**config.mk**
```make
export PLATFORM = asap7
export DESIGN_NAME = instr_fetch
export DESIGN_NICKNAME = d
export VERILOG_FILES = /design/src/rtl/tinycpu_pkg.sv /design/src/rtl/if_id_reg.sv /design/src/rtl/instr_fetch.sv
export SDC_FILE = /design/constraint.sdc
export NUM_CORES = 1
export LEC_CHECK = 0
export BUFFER_PORTS_ARGS = -buffer_cell BUFx2_ASAP7_75t_R
export CAP_MARGIN = 20
export CORE_MARGIN = 1.2
export CORE_UTILIZATION = 30
export CORNER = TC
export DETAILED_ROUTE_END_ITERATION = 16
export GPL_TIMING_DRIVEN = 0
export SYNTH_ARGS = -nofsm -noshare
export SYNTH_HDL_FRONTEND = slang
export SYNTH_HIERARCHICAL = 1
export SYNTH_MINIMUM_KEEP_SIZE = 0
export SYNTH_SLANG_ARGS = --single-unit
```
**constraint.sdc**
```tcl
# times in ps, capacitances in fF
create_clock -name clk -period 320 [get_ports clk]
set_input_delay 96 -clock clk [delete_from_list [all_inputs] [get_ports clk]]
set_output_delay 96 -clock clk [all_outputs]
set_load 0.5 [all_outputs]
```
**src/rtl/tinycpu_pkg.sv**
```systemverilog
// Shared definitions for the tiny CPU front end: data width, the EBREAK
// encoding and the fetch state machine encoding.
package tinycpu_pkg;

    localparam int XLEN = 32;

    // EBREAK encoding; a fetch of this word stops the front end when halting is built in.
    localparam logic [XLEN-1:0] INSTR_EBREAK = 32'h0010_0073;

    typedef enum logic {
        FETCH = 1'b0,
        HALT  = 1'b1
    } fetch_state_t;

endpackage

```
**src/rtl/if_id_reg.sv**
```systemverilog
// IF/ID pipeline register: holds the fetched instruction, its address and the
// valid flag. The parent decides when to load, flush or hold.
module if_id_reg
    import tinycpu_pkg::*;
(
    input  logic            clk,
    input  logic            reset,
    input  logic            load_i,
    input  logic            flush_i,
    input  logic [XLEN-1:0] instr_i,
    input  logic [XLEN-1:0] pc_i,
    output logic            valid_o,
    output logic [XLEN-1:0] instr_o,
    output logic [XLEN-1:0] pc_o
);

    logic            valid_q;
    logic [XLEN-1:0] instr_q;
    logic [XLEN-1:0] pc_q;

    // Load a new instruction, drop the valid flag on flush, otherwise hold.
    always_ff @(posedge clk) begin
        // NOTE: sequential state uses non-blocking assignments so every flop
        // samples the pre-edge values regardless of statement order.
        if (reset) begin
            valid_q <= 1'b0;
            instr_q <= '0;
            pc_q    <= '0;
        end else if (flush_i) begin
            // Only the valid flag matters after a flush; the payload is stale but harmless.
            valid_q <= 1'b0;
        end else if (load_i) begin
            valid_q <= 1'b1;
            instr_q <= instr_i;
            pc_q    <= pc_i;
        end
    end

    assign valid_o = valid_q;
    assign instr_o = instr_q;
    assign pc_o    = pc_q;

endmodule

```
**src/rtl/instr_fetch.sv**
```systemverilog
// Instruction fetch stage: owns the PC and the FETCH/HALT state machine and
// drives an asynchronous-read instruction ROM. The fetched word goes to the
// decode stage through if_id_reg with a valid/ready handshake.
// Optional feature: define FETCH_HALT_EN to stop fetching after an EBREAK.
module instr_fetch
    import tinycpu_pkg::*;
#(
    parameter logic [XLEN-1:0] RESET_PC = 32'h0000_0000,
    parameter int              ADDR_W   = 6
) (
    input  logic              clk,
    input  logic              reset,
    input  logic              fetch_en,
    input  logic              redirect_valid,
    input  logic [XLEN-1:0]   redirect_pc,
    output logic [ADDR_W-1:0] imem_addr,
    input  logic [XLEN-1:0]   imem_data,
    output logic              id_valid,
    input  logic              id_ready,
    output logic [XLEN-1:0]   id_instr,
    output logic [XLEN-1:0]   id_pc,
    output logic              halted
);

    logic [XLEN-1:0] pc_q;
    logic [XLEN-1:0] pc_d;
    fetch_state_t    state_q;
    logic            out_free;
    logic            do_fetch;
    logic            do_flush;

    // The output register can take a new word when empty or being drained this cycle.
    assign out_free = !id_valid || id_ready;
    assign do_fetch = out_free && fetch_en && (state_q == FETCH) && !redirect_valid;
    // A redirect flushes unconditionally; an idle-but-free register simply empties.
    assign do_flush = redirect_valid || (out_free && !do_fetch);

    // ROM index wraps naturally because only the word-address bits are used.
    assign imem_addr = pc_q[ADDR_W+1:2];

    // Next PC: redirect wins over sequential advance; pc+4 wraps modulo 2^32.
    always_comb begin
        pc_d = pc_q;
        if (redirect_valid) begin
            pc_d = redirect_pc & ~32'h3;
        end else if (do_fetch) begin
            pc_d = pc_q + 32'd4;
        end
    end

    // PC register; reset overrides any redirect or handshake in flight.
    always_ff @(posedge clk) begin
        if (reset) begin
            pc_q <= RESET_PC;
        end else begin
            pc_q <= pc_d;
        end
    end

`ifdef FETCH_HALT_EN
    // FETCH/HALT machine: a fetched EBREAK parks the stage until reset.
    always_ff @(posedge clk) begin
        if (reset) begin
            state_q <= FETCH;
        end else if (do_fetch && (imem_data == INSTR_EBREAK)) begin
            state_q <= HALT;
        end
    end

    assign halted = (state_q == HALT);
`else
    // Without the halt feature the stage never leaves FETCH.
    assign state_q = FETCH;
    assign halted  = 1'b0;
`endif

    if_id_reg u_if_id_reg (
        .clk     (clk),
        .reset   (reset),
        .load_i  (do_fetch),
        .flush_i (do_flush),
        .instr_i (imem_data),
        .pc_i    (pc_q),
        .valid_o (id_valid),
        .instr_o (id_instr),
        .pc_o    (id_pc)
    );

endmodule

```
### Word-level counts from Yosys, hierarchy flattened

Index checks and enable logic that the tools add are counted.

* register bits after elaboration: 97
* output and inout bits: 72
* logic and storage cells: 21

* add/sub/neg operators: 1
* multiplexer cells: 2
* bitwise logic cells: 1
* reduce and logical (&&, ||, !) cells: 12

Operators by type and width (number)
* $mux 32: 2
* $add 32x3->32 const B: 1
* $reduce_or 2->1: 2
* $logic_and 1x1->1: 3
* $logic_not 1->1: 3
* $logic_or 1x1->1: 2
* $reduce_and 2->1: 1
* $reduce_bool 2->1: 1
* $not 1->1: 1

### Longest topological paths before layout

Gate-level depths: netlist (run 1).

* depth after elaboration: 9
* depth in mapped cells: 9

### Hierarchy

Netlist (run 1), hierarchy kept.

Modules (own cells, without submodules)
* if_id_reg: instances 1, cells each 290, area each 38.375 sq um
* instr_fetch: instances 1, cells each 267, area each 30.560 sq um

### Least setup slack after synthesis (run 1)

No wires, ideal clock.

* path type: reg2reg
* start point: register pc_q[3]
* end point: register pc_q[20]
* setup time: 6.3 ps
* data arrival time: 300.9 ps
* required time: 313.7 ps
* path slack: 12.8 ps
* cell stages (with the launch flop): 7
* path buffers: 1
* clock period less this slack: 307.2 ps
* cell sequence: DFFHQNx1 -> OR5x1 -> BUFx6f -> OR4x1 -> OR4x1 -> OA211x2 -> OR3x1

* word-level cells in the longest chain between the ends: 3

Ends and longest elaborated chain
* start, declared: RTL line instr_fetch.sv:25 `logic [XLEN-1:0] pc_q;`
* start signal, assigned: RTL line instr_fetch.sv:56 `pc_q <= pc_d;`
* $add 32x3->32: RTL line instr_fetch.sv:47 `pc_d = pc_q + 32'd4;`
* $mux 32: RTL line instr_fetch.sv:46 `end else if (do_fetch) begin`
* $mux 32: RTL line instr_fetch.sv:44 `if (redirect_valid) begin`

Every way passes these cells. The select of a mux whose other input is x is not followed.
A chain may end at the register's enable or synchronous reset.

### Worst setup path after layout (run 1)

* start point: register pc_q[2]
* end point: register pc_q[20]

The elaborated chain is that of the path after synthesis.

==> results of run 1 <==
-- worst paths after layout --
path / cells after the start / slack (ps) / to
setup reg to reg: 7 / 4 / pc_q[20]
setup / recovery: 7 / 4 / pc_q[20]
hold / removal: 3 / 47 / pc_q[3]
hold reg to reg: 2 / 75 / u_if_id_reg/instr_o[13]
-- routing by layer --
layer	up-vias	global-route usage, %	share of wire [%]
M1	2235	-	-
M2	2939	17.16	43
M3	355	12.65	43
M4	79	2.290	9.5
M5	0	2.254	4.3
M6	0	0	0
M7	-	0	0
-- logic make-up after synthesis --
kind of cell / Yosys count
other: 1
AND/OR/NAND/NOR: 171
buffers and inverters: 154
XOR/XNOR: 11
AO/OA/AOI/OAI: 125
flip-flops: 95
-- stage by stage --
step	area, µm²	util, %
global route	85.31	38.13
global placement	82.22	36.75
CTS	84.68	37.85
detailed placement	82.22	36.75
floorplan	69.02	-
finish	85.31	38.13
-- sequential cells by signal (all words and copies together) (netlist names) --
name	count
u_if_id_reg/pc_o	32
u_if_id_reg/instr_o	32
u_if_id_reg/valid_o	1
pc_q	30
-- cells in the final DEF (no fill, tap or decap), types with 5 or more instances in the layout --
cell type,instances
NAND2x1,7
OR5x1,10
NOR2x1,11
BUFx4,9
AND2x2,14
OA21x2,15
OR4x1,23
OR3x1,83
DFFHQNx1,95
INVx1,103
BUFx6f,14
BUFx2,171
AO22x1,8
OA211x2,70
AO21x1,16
OAI21x1,5
AO32x1,8
BUFx3,13
XNOR2x2,9
AND3x1,13
-- power breakdown --
part	switching [mW]	internal (mW)
Clock	0.127	0.101
Combinational	0.0551	0.0633
Sequential	0.0107	0.368
Total	0.193	0.533
-- layout make-up --
cell class | count | area share [%]
multi-input cells | 307 | 37.24
flip-flops and latches | 95 | 32.47
repair buffers | 149 | 12.94
plain buffers | 50 | 5.760
inverters | 104 | 5.418
well taps | 110 | 3.760
clock buffers | 13 | 1.948
clock inverters | 3 | 0.3076
tie cells | 3 | 0.1538
-- what timing repair did --
item	in CTS	in global routing
endpoints found under the setup margin	4	45
setup buffers	6	6
pin swaps	4	2
gates resized for setup	1	3
-- worst register-to-register path, delay by kind of cell, from the launching register on --
| kind | cells | stage delay (ps) |
|---|---|---|
| DFF | 1 | 57 |
| and+or+nand+nor | 4 | 173 |
| AOI/OAI and AO/OA | 1 | 37 |
| buffers and inverters | 2 | 49 |
==> results by group, run 1 <==
Clock network
  – Total CTS buffers: 9
  – Clock Tree Root: BUFx4
  – Worst-path clk slew: approximately 29 ps
  – CTS Buffer Depth: 2
  – Clock latency at the later pin of the worst-skew pair: roughly 67 ps
  – CTS tree: built
  – Hold_buf cts: 0
  – Clock Sinks: 95
  – H-tree depth: 3

Timing
  – Fin crit share: between 90% and 100%
  – Actual slew at the worst max-slew pin: ~67 ps
  – Pins Over Slew Limit: 0
  – Worst Skew: 4.290 ps
  – Rel. slew slack: between 70% and 80%
  – Hold_ws: roughly 47 ps
  – Post-Route Setup TNS: 0 ps
  – Min Tclk post-route: between 300 and 400 ps
  – FMAX: roughly 3200 MHz
  – Unrepaired setup endpoints after global routing: true
  – Fin worst setup slack: between 3 and 4 ps
  – Final setup violation count: 0
  – Hold Vio Cnt, Final: 0

GRT
  – First-pass GRT wire length: between 2000 and 3000 µm
  – Vias in the first global route: between 5k and 6k
  – Grt ovf: 0
  – Gr usage total: under 10%
  – Largest net degree at the start of global routing: 16

Worst setup path
  – CP Buf/Inv Count: 2
  – Critical Path Sink Type: flip-flop
  – Crit-path max cell delay: 57 ps
  – Startpoint types: flip-flop
  – Max stage delay cell, worst path: DFFHQNx1
  – Critical path type: flip-flop to flip-flop
  – Worst Path Max Fanout: 7
  – Worst setup path startpoint: pc_q[2]
  – Reg2reg start: pc_q[2]
  – WP data arrival: 381 ps
  – Worst EP required: about 390 ps
  – CP Cell Sequence: BUFx6f -> OR5x1 -> BUFx6f -> OR4x1 -> OR4x1 -> OA211x2 -> OR3x1
  – Top delay family on crit path: simple AND/OR/NAND/NOR gates

Place
  – DP Worst Slack: -24.85 ps
  – Placed insts: just over 800
  – Routability Congestion: 0.5645
  – DP HPWL: around 1400 µm
  – I/O Buffers: between 100 and 150

Synthesis
  – Commonest cells post-synth: INVx1, DFFHQNx1, OR3x1, OA211x2, BUFx2
  – Adder-Cell Fraction of Synth Area: 0%
  – Largest family of logic cells by synthesized area: simple AND/OR/NAND/NOR gates
  – Area leader, netlist: DFFHQNx1
  – Mapped Area: slightly below 70 µm²
  – Largest cells by area after synthesis: DFFHQNx1, OA211x2, OR3x1
  – Post-synthesis simple-gate area fraction: between 20 and 25%
  – Seq cells post-synth: between 90 and 100
  – Post-synth top area share: roughly two fifths
  – XOR/XNOR Fraction of Synth Area: 2.602%
  – Most frequent cell after synthesis: INVx1
  – Mapped Cells: ~560
  – Compound-Gate Fraction of Synth Area: just over 20%
  – Async set or reset register ratio after synthesis: 0%
  – Sequential share of the synthesized area: 40.19%
  – Syn avg cell area: around 0.12 µm²
  – Synth warn: 33
  – Synth cell types: 28
  – Post-synth top flop: DFFHQNx1

Routing
  – Routed WL: approximately 1800 µm
  – Via Count: about 5.6k
  – Via density: around 6.7
  – M3 wire len: between 700 and 800 µm
  – DR iter-0 viols: between 100 and 150
  – TritonRoute pass-1 iters: 5
  – Wl on M2: 782 µm
  – DRC viols: 0
  – Routed M4 length: ~170 µm
  – WL per Instance: 2.187 µm
  – Antenna Violating Nets Remaining: 0

Floorplan
  – Num rows: 55
  – Initial Util: just over 30%
  – Horizontal die dimension: roughly 18 µm
  – DIE AREA: between 300 and 400 µm²
  – IO Pins: roughly 140
  – Die Y-Extent: approximately 18 µm
  – Core Region: 223.7 µm²

Pwr
  – Overall Power: ~0.73 mW
  – PwrDens: roughly 8500 nW/µm²
  – Leakage: roughly 80 nW
  – Peak supply drop: around 0.0026 V

Min path
  – HP Class: input port to flip-flop
  – Launch point of the worst hold path: redirect_pc[3]

Outcome
  – Outcome: finished clean

Layout
  – Nets: roughly 790
  – Fill cells: between 1k and 1.5k
  – Fin cells: roughly 830
  – Reg area: ~28 µm²
  – Synth-to-layout area growth: 23.75%
  – Area used by multi-input combinational logic: 31.77 µm²
  – Number of diodes: 0
  – Ratio of cells with drive above 1 in the final layout: between 40 and 50%

Run
  – Total of max-cap violations: 0
Power figures use the tool's default switching activity.
==> run 2, diff against run 1 <==
--- a/config.mk
+++ b/config.mk
@@ -10,10 +10,9 @@
 export CORE_MARGIN = 1.2
 export CORE_UTILIZATION = 30
 export CORNER = TC
+export CTS_BUF_LIST = BUFx8_ASAP7_75t_R
 export DETAILED_ROUTE_END_ITERATION = 16
 export GPL_TIMING_DRIVEN = 0
 export SYNTH_ARGS = -nofsm -noshare
 export SYNTH_HDL_FRONTEND = slang
-export SYNTH_HIERARCHICAL = 1
-export SYNTH_MINIMUM_KEEP_SIZE = 0
 export SYNTH_SLANG_ARGS = --single-unit
==> results by group, run 2 <==
Outcome
  – Outcome: finished clean (unchanged)

Place
  – Routability Congestion: 0.5791 (was 0.5645)
  – Placed insts: 786 (was 806)
  – I/O Buffers: 135 (was 137)
  – Placed instance area: 80.07 µm² (was 82.22 µm²)
  – DP HPWL: 1358 µm (was 1395 µm)

Pwr
  – Cell internal pwr: 0.5562 mW (was 0.5327 mW)
  – PwrDens: 9095 nW/µm² (was 8504 nW/µm²)
  – Switching power: 0.1946 mW (was 0.1927 mW)
  – Gate power share: 17.9% (was 16.3%)
  – Leakage: 72.07 nW (was 80.83 nW)
  – Sequential power share: 51.1% (was 52.2%)
  – Overall Power: 0.7508 mW (was 0.7254 mW)
  – Sw Ratio: 25.92% (was 26.56%)
  – Peak supply drop: 0.003191 V (was 0.002586 V)
  – Clock network fraction of total power: 31.0% (was 31.4%)

Clock network
  – H-tree depth: 3 (unchanged)
  – CTS tree: built (unchanged)
  – PostCTS Resize Cnt: 0 (was 1)
  – Clock Sinks: 93 (was 95)
  – Clock latency at the later pin of the worst-skew pair: 57 ps (was 67 ps)
  – Hold_buf cts: 0 (unchanged)
  – Worst-path clk slew: 20 ps (was 29 ps)
  – Clock Tree Root: BUFx8 (was BUFx4)
  – CTS Buffer Depth: 2 (unchanged)
  – Total CTS buffers: 9 (unchanged)

Synthesis
  – Compound-Gate Fraction of Synth Area: 19.65% (was 20.33%)
  – Synth cell types: 28 (unchanged)
  – Post-synthesis simple-gate area fraction: 25.88% (was 23.08%)
  – Adder-Cell Fraction of Synth Area: 0% (unchanged)
  – Commonest cells post-synth: DFFHQNx1, INVx1, OR3x1, OA211x2, BUFx2 (was INVx1, DFFHQNx1, OR3x1, OA211x2, BUFx2)
  – XOR/XNOR Fraction of Synth Area: 2.633% (was 2.602%)
  – Sequential share of the synthesized area: 40.48% (was 40.19%)
  – Synth warn: 1 (was 33)
  – Area leader, netlist: DFFHQNx1 (unchanged)
  – Async set or reset register ratio after synthesis: 0% (unchanged)
  – Most frequent cell after synthesis: DFFHQNx1 (was INVx1)
  – Seq cells post-synth: 93 (was 95)
  – Syn avg cell area: 0.1238 µm² (about the same)
  – Post-synth top area share: 40.48% (was 40.19%)
  – Largest family of logic cells by synthesized area: simple AND/OR/NAND/NOR gates (unchanged)
  – Largest cells by area after synthesis: DFFHQNx1, OA211x2, OR3x1 (unchanged)
  – Post-synth top flop: DFFHQNx1 (unchanged)
  – Mapped Area: 67.00 µm² (was 68.93 µm²)
  – Mapped Cells: 541 (was 557)

Worst setup path
  – Startpoint types: flip-flop (unchanged)
  – Worst EP required: 371 ps (was 385 ps)
  – Critical Path Sink Type: flip-flop (unchanged)
  – Worst Path Max Fanout: 8 (was 7)
  – Critical path type: flip-flop to flip-flop (unchanged)
  – WP data arrival: 365 ps (was 381 ps)

Timing
  – Post-Route Setup TNS: 0 ps (unchanged)
  – Rel. slew slack: 78.10% (was 79.19%)
  – Pins Over Slew Limit: 0 (unchanged)
  – Unrepaired setup endpoints after global routing: false (was true)
  – FMAX: 3180 MHz (was 3164 MHz)
  – Final setup violation count: 0 (unchanged)
  – Actual slew at the worst max-slew pin: 70.08 ps (was 66.59 ps)
  – Min Tclk post-route: 314.5 ps (was 316.0 ps)
  – Fin crit share: 98.28% (was 98.77%)
  – Worst Skew: 4.204 ps (was 4.290 ps)
  – Hold Vio Cnt, Final: 0 (unchanged)

Routing
  – WL per Instance: 2.197 µm (was 2.187 µm)
  – DR iter-0 viols: 109 (was 145)
  – Antenna Violating Nets Remaining: 0 (unchanged)
  – Wl on M2: 762 µm (was 782 µm)
  – DRC viols: 0 (unchanged)
  – Routed M4 length: 145 µm (was 174 µm)
  – M3 wire len: 767 µm (was 788 µm)
  – Via Count: 5456 (was 5608)
  – Via density: 6.769 (was 6.724)
  – Routed WL: 1771 µm (was 1824 µm)
  – TritonRoute pass-1 iters: 4 (was 5)

Layout
  – Nets: 762 (was 788)
  – Post-route cell area: 82.55 µm² (was 85.31 µm²)
  – Final core occ: 38.13% (about the same)
  – Commonest non-fill, non-tap cell in the layout: BUFx2 (unchanged)
  – Number of diodes: 0 (unchanged)
  – Most frequent cells in the layout: BUFx2, DFFHQNx1, INVx1 (was BUFx2, INVx1, DFFHQNx1)
  – Synth-to-layout area growth: 23.22% (was 23.75%)
  – Max FFs per register: 32
  – Fill cells: 1114 (was 1185)
  – Ratio of cells with drive above 1 in the final layout: 48.42% (was 45.44%)
  – Fin cells: 806 (was 834)

Min path
  – HP Class: input port to flip-flop (unchanged)

GRT
  – First-pass GRT wire length: 2644 µm (was 2722 µm)
  – Vias in the first global route: 4978 (was 5154)
  – Grt ovf: 0 (unchanged)
  – Gr usage total: 7.004% (was 7.002%)
  – Largest net degree at the start of global routing: 15 (was 16)

Floorplan
  – Num rows: 54 (was 55)
  – Die Y-Extent: 17.34 µm (was 17.56 µm)
  – Horizontal die dimension: 17.34 µm (was 17.56 µm)
  – DIE AREA: 300.8 µm² (was 308.3 µm²)
  – Initial Util: 30.94% (was 30.81%)
  – Core Region: 216.5 µm² (was 223.7 µm²)
  – IO Pins: 141 (unchanged)

Run
  – Total of max-cap violations: 0 (unchanged)
## run 2: final timing paths
| kind | from | slack [ps] | cells past startpoint | end |
|---|---|---|---|---|
| hold / removal | redirect_pc[23] | 61 | 3 | pc_q[23] |
| hold reg to reg | u_if_id_reg.instr_o[13] | 76 | 2 | u_if_id_reg.instr_o[13] |
| setup reg to reg | pc_q[13] | 6 | 7 | pc_q[31] |
| setup / recovery | pc_q[13] | 6 | 7 | pc_q[31] |
## run 2: final cells by class
type | count | area (µm²) | area share (%)
buffer | 51 | 3.820 | 4.627
sequential | 93 | 27.12 | 32.85
clock inverter | 6 | 0.3645 | 0.4415
tie | 3 | 0.1312 | 0.1590
inverter | 84 | 3.674 | 4.451
tap | 108 | 3.149 | 3.815
timing repair buffer | 140 | 10.28 | 12.45
clock buffer | 10 | 1.750 | 2.119
multi-input combinational | 311 | 32.27 | 39.09
## run 2: kinds of logic after synthesis
family,after synthesis
AOI/OAI and AO/OA,112
other,1
and+or+nand+nor,188
DFF,93
xor gates and xnor gates,11
buffers and inverters,136
## run 2: power groups by stage
stage	clock, mW	combinational [mW]	sequential [mW]
after CTS	0.237	0.135	0.384
after floorplan	0	0.0876	0.394
after detailed placement	0	0.133	0.396
after global placement	0	0.133	0.396
final	0.233	0.134	0.383
after global routing	0.247	0.143	0.384
## run 2: repair_timing
item                       4_1_cts  5_1_grt
pin swaps                        0        1
setup buffers                    1        4
setup endpoints to repair        1        1
## run 2: critical path, cell delays in order (launching register included)
cell,delay [ps]
DFFHQNx1,76
OR4x1,43
BUFx2,31
OR3x1,32
BUFx3,26
OR4x1,46
AND2x2,25
OR3x1,28
## run 2: stage by stage
step | worst slack [ps] | hold slack [ps]
after floorplan | 4.975 | 73.35
after global routing | 0.06878 | 58.86
after CTS | 0.1945 | 58.58
after detailed placement | -19.67 | 75.39
after global placement | -19.76 | 75.26
final | 5.512 | 60.81
## run 2: per-layer routing
metal,up-vias,GRT usage (%),part of all wire [%]
M3,333,12.52,43
M1,2148,-,-
M7,-,0,0
M2,2900,16.74,43
M4,75,2.121,8.2
M6,0,0,0
M5,0,3.121,5.4
==> run 3, diff against run 2 <==
==> constraint.sdc (replaced) <==
# times in ps, capacitances in fF
create_clock -name clk -period 270 [get_ports clk]
set_input_delay 81 -clock clk [delete_from_list [all_inputs] [get_ports clk]]
set_output_delay 81 -clock clk [all_outputs]
set_load 0.5 [all_outputs]
==> results by group, run 3 (synthesized netlist as in run 2, its figures left out) <==
Place
  – DP Worst Slack: -57.68 ps (was -19.67 ps)
  – I/O Buffers: 135 (unchanged)
  – Routability Congestion: 0.5671 (was 0.5791)
  – DP HPWL: 1363 µm (was 1358 µm)
  – Placed insts: 786 (unchanged)
  – Placed instance area: 80.18 µm² (was 80.07 µm²)

Outcome
  – Failing checks: setup timing
  – Outcome: finished with violations (was finished clean)

Worst setup path
  – Worst EP required: 314 ps (was 371 ps)
  – WP data arrival: 330 ps (was 365 ps)
  – Startpoint types: flip-flop (unchanged)
  – Worst setup path startpoint: pc_q[8] (was pc_q[13])
  – Most frequent CP cell: OR4x1
  – CP Cell Sequence: OR4x1 -> OR4x1 -> BUFx6f -> OR4x1 -> XOR2x2 -> OA211x2 (was OR4x1 -> BUFx2 -> OR3x1 -> BUFx3 -> OR4x1 -> AND2x2 -> OR3x1)
  – Crit-path max cell delay: 57 ps (was 76 ps)
  – Reg2reg start: pc_q[8] (was pc_q[13])
  – Critical path type: flip-flop to flip-flop (unchanged)
  – Worst Path Max Fanout: 7 (was 8)
  – Max stage delay cell, worst path: DFFHQNx1 (unchanged)
  – Critical Path Sink Type: flip-flop (unchanged)

Routing
  – Routed M4 length: 181 µm (was 145 µm)
  – Routed WL: 1830 µm (was 1771 µm)
  – DRC viols: 0 (unchanged)
  – TritonRoute pass-1 iters: 4 (unchanged)
  – Via Count: 5623 (was 5456)
  – Antenna Violating Nets Remaining: 0 (unchanged)
  – M3 wire len: 800 µm (was 767 µm)
  – WL per Instance: 2.163 µm (was 2.197 µm)
  – Via density: 6.647 (was 6.769)
  – DR iter-0 viols: 149 (was 109)
  – Wl on M2: 765 µm (was 762 µm)

Pwr
  – Leakage: 83.13 nW (was 72.07 nW)
  – Overall Power: 0.9130 mW (was 0.7508 mW)
  – PwrDens: 10430 nW/µm² (was 9095 nW/µm²)
  – Peak supply drop: 0.003442 V (was 0.003191 V)

Layout
  – Post-route cell area: 87.49 µm² (was 82.55 µm²)
  – Most frequent cells in the layout: BUFx2, DFFHQNx1, INVx1 (unchanged)
  – Nets: 803 (was 762)
  – Area used by multi-input combinational logic: 32.46 µm² (was 32.27 µm²)
  – Number of diodes: 0 (unchanged)
  – Commonest non-fill, non-tap cell in the layout: BUFx2 (unchanged)
  – Fin cells: 846 (was 806)
  – Fill cells: 1149 (was 1114)
  – Synth-to-layout area growth: 30.60% (was 23.22%)
  – Max FFs per register: 32 (unchanged)
  – Reg area: 27.13 µm² (was 27.12 µm²)
  – Ratio of cells with drive above 1 in the final layout: 52.44% (was 48.42%)

Floorplan
  – IO Pins: 141 (unchanged)
  – Num rows: 54 (unchanged)
  – Core Region: 216.5 µm² (unchanged)
  – Initial Util: 30.94% (unchanged)
  – Horizontal die dimension: 17.34 µm (unchanged)
  – DIE AREA: 300.8 µm² (unchanged)
  – Die Y-Extent: 17.34 µm (unchanged)

Clock network
  – Total CTS buffers: 9 (unchanged)
  – H-tree depth: 3 (unchanged)
  – Clock latency at the later pin of the worst-skew pair: 56 ps (was 57 ps)
  – Clock Tree Root: BUFx8 (unchanged)
  – Clock Sinks: 93 (unchanged)
  – Worst-path clk slew: 18 ps (was 20 ps)
  – CTS tree: built (unchanged)
  – Hold_buf cts: 0 (unchanged)
  – CTS Buffer Depth: 2 (unchanged)

Timing
  – Final setup violation count: 14 (was 0)
  – Worst Skew: 3.471 ps (was 4.204 ps)
  – Unrepaired setup endpoints after global routing: true (was false)
  – Min Tclk post-route: 286.3 ps (was 314.5 ps)
  – Hold Vio Cnt, Final: 0 (unchanged)
  – Fin crit share: 106.0% (was 98.28%)
  – Actual slew at the worst max-slew pin: 70.32 ps (was 70.08 ps)
  – Fin worst setup slack: -16.33 ps (was 5.512 ps)
  – Rel. slew slack: 78.02% (was 78.10%)
  – FMAX: 3492 MHz (was 3180 MHz)
  – Pins Over Slew Limit: 0 (unchanged)

Min path
  – Launch point of the worst hold path: redirect_pc[23] (unchanged)
  – HP Class: input port to flip-flop (unchanged)

Run
  – Total of max-cap violations: 0 (unchanged)

GRT
  – Gr usage total: 7.201% (was 7.004%)
  – Grt ovf: 0 (unchanged)
  – First-pass GRT wire length: 2732 µm (was 2644 µm)
  – Largest net degree at the start of global routing: 15 (unchanged)
  – Vias in the first global route: 5010 (was 4978)
-- run 3: final timing paths --
kind | endpoint | slack [ps] | cells after the start
setup / recovery | pc_q[19] | -16 | 6
hold / removal | pc_q[23] | 47 | 3
setup reg to reg | pc_q[19] | -16 | 6
hold reg to reg | u_if_id_reg.instr_o[17] | 75 | 2
-- run 3: layer usage --
layer,vias to the layer above,global-route usage [%],part of all wire [%]
M1,2228,-,-
M2,2967,17.36,42
M3,358,12.90,44
M4,68,2.638,9.9
M5,2,2.545,4.3
M6,0,0,0.16
M7,-,0,0
-- run 3: where the power goes --
part	switching (mW)	internal, mW
sequential	0.0132	0.439
clock	0.144	0.144
combinational	0.0766	0.0965
total	0.234	0.679
-- run 3: repair_timing --
| item | CTS | global route |
|---|---|---|
| pin swaps | 30 | 23 |
| resized for setup | 17 | 20 |
| setup buffers | 32 | 18 |
| endpoints found under the setup margin | 71 | 76 |
-- run 3: area by class of cell --
class | count | share of cell area (%)
tie cells | 3 | 0.1500
well taps | 108 | 3.599
repair buffers | 184 | 16.68
clock inverters | 4 | 0.3333
clock buffers | 11 | 2.200
flip-flops and latches | 93 | 31.01
multi-input cells | 311 | 37.09
plain buffers | 48 | 4.633
inverters | 84 | 4.299
-- run 3: worst max-delay path: cells and delay by family (launching register included) --
| family | cells | cell delay, ps |
|---|---|---|
| buf+inv | 1 | 23 |
| compound gates | 1 | 24 |
| xor+xnor | 1 | 34 |
| flops | 1 | 57 |
| simple gates | 3 | 135 |
-- run 3: through the flow --
stage / setup TNS (ps) / util, % / hold WS, ps
2_1_floorplan: -128.8 / - / 73.35
3_3_place_gp: -3650 / 37.03 / 75.22
3_5_place_dp: -3676 / 37.03 / 75.30
4_1_cts: -188.6 / 39.67 / 44.72
5_1_grt: -236.4 / 40.41 / 44.62
6_report: -144.2 / 40.41 / 46.88
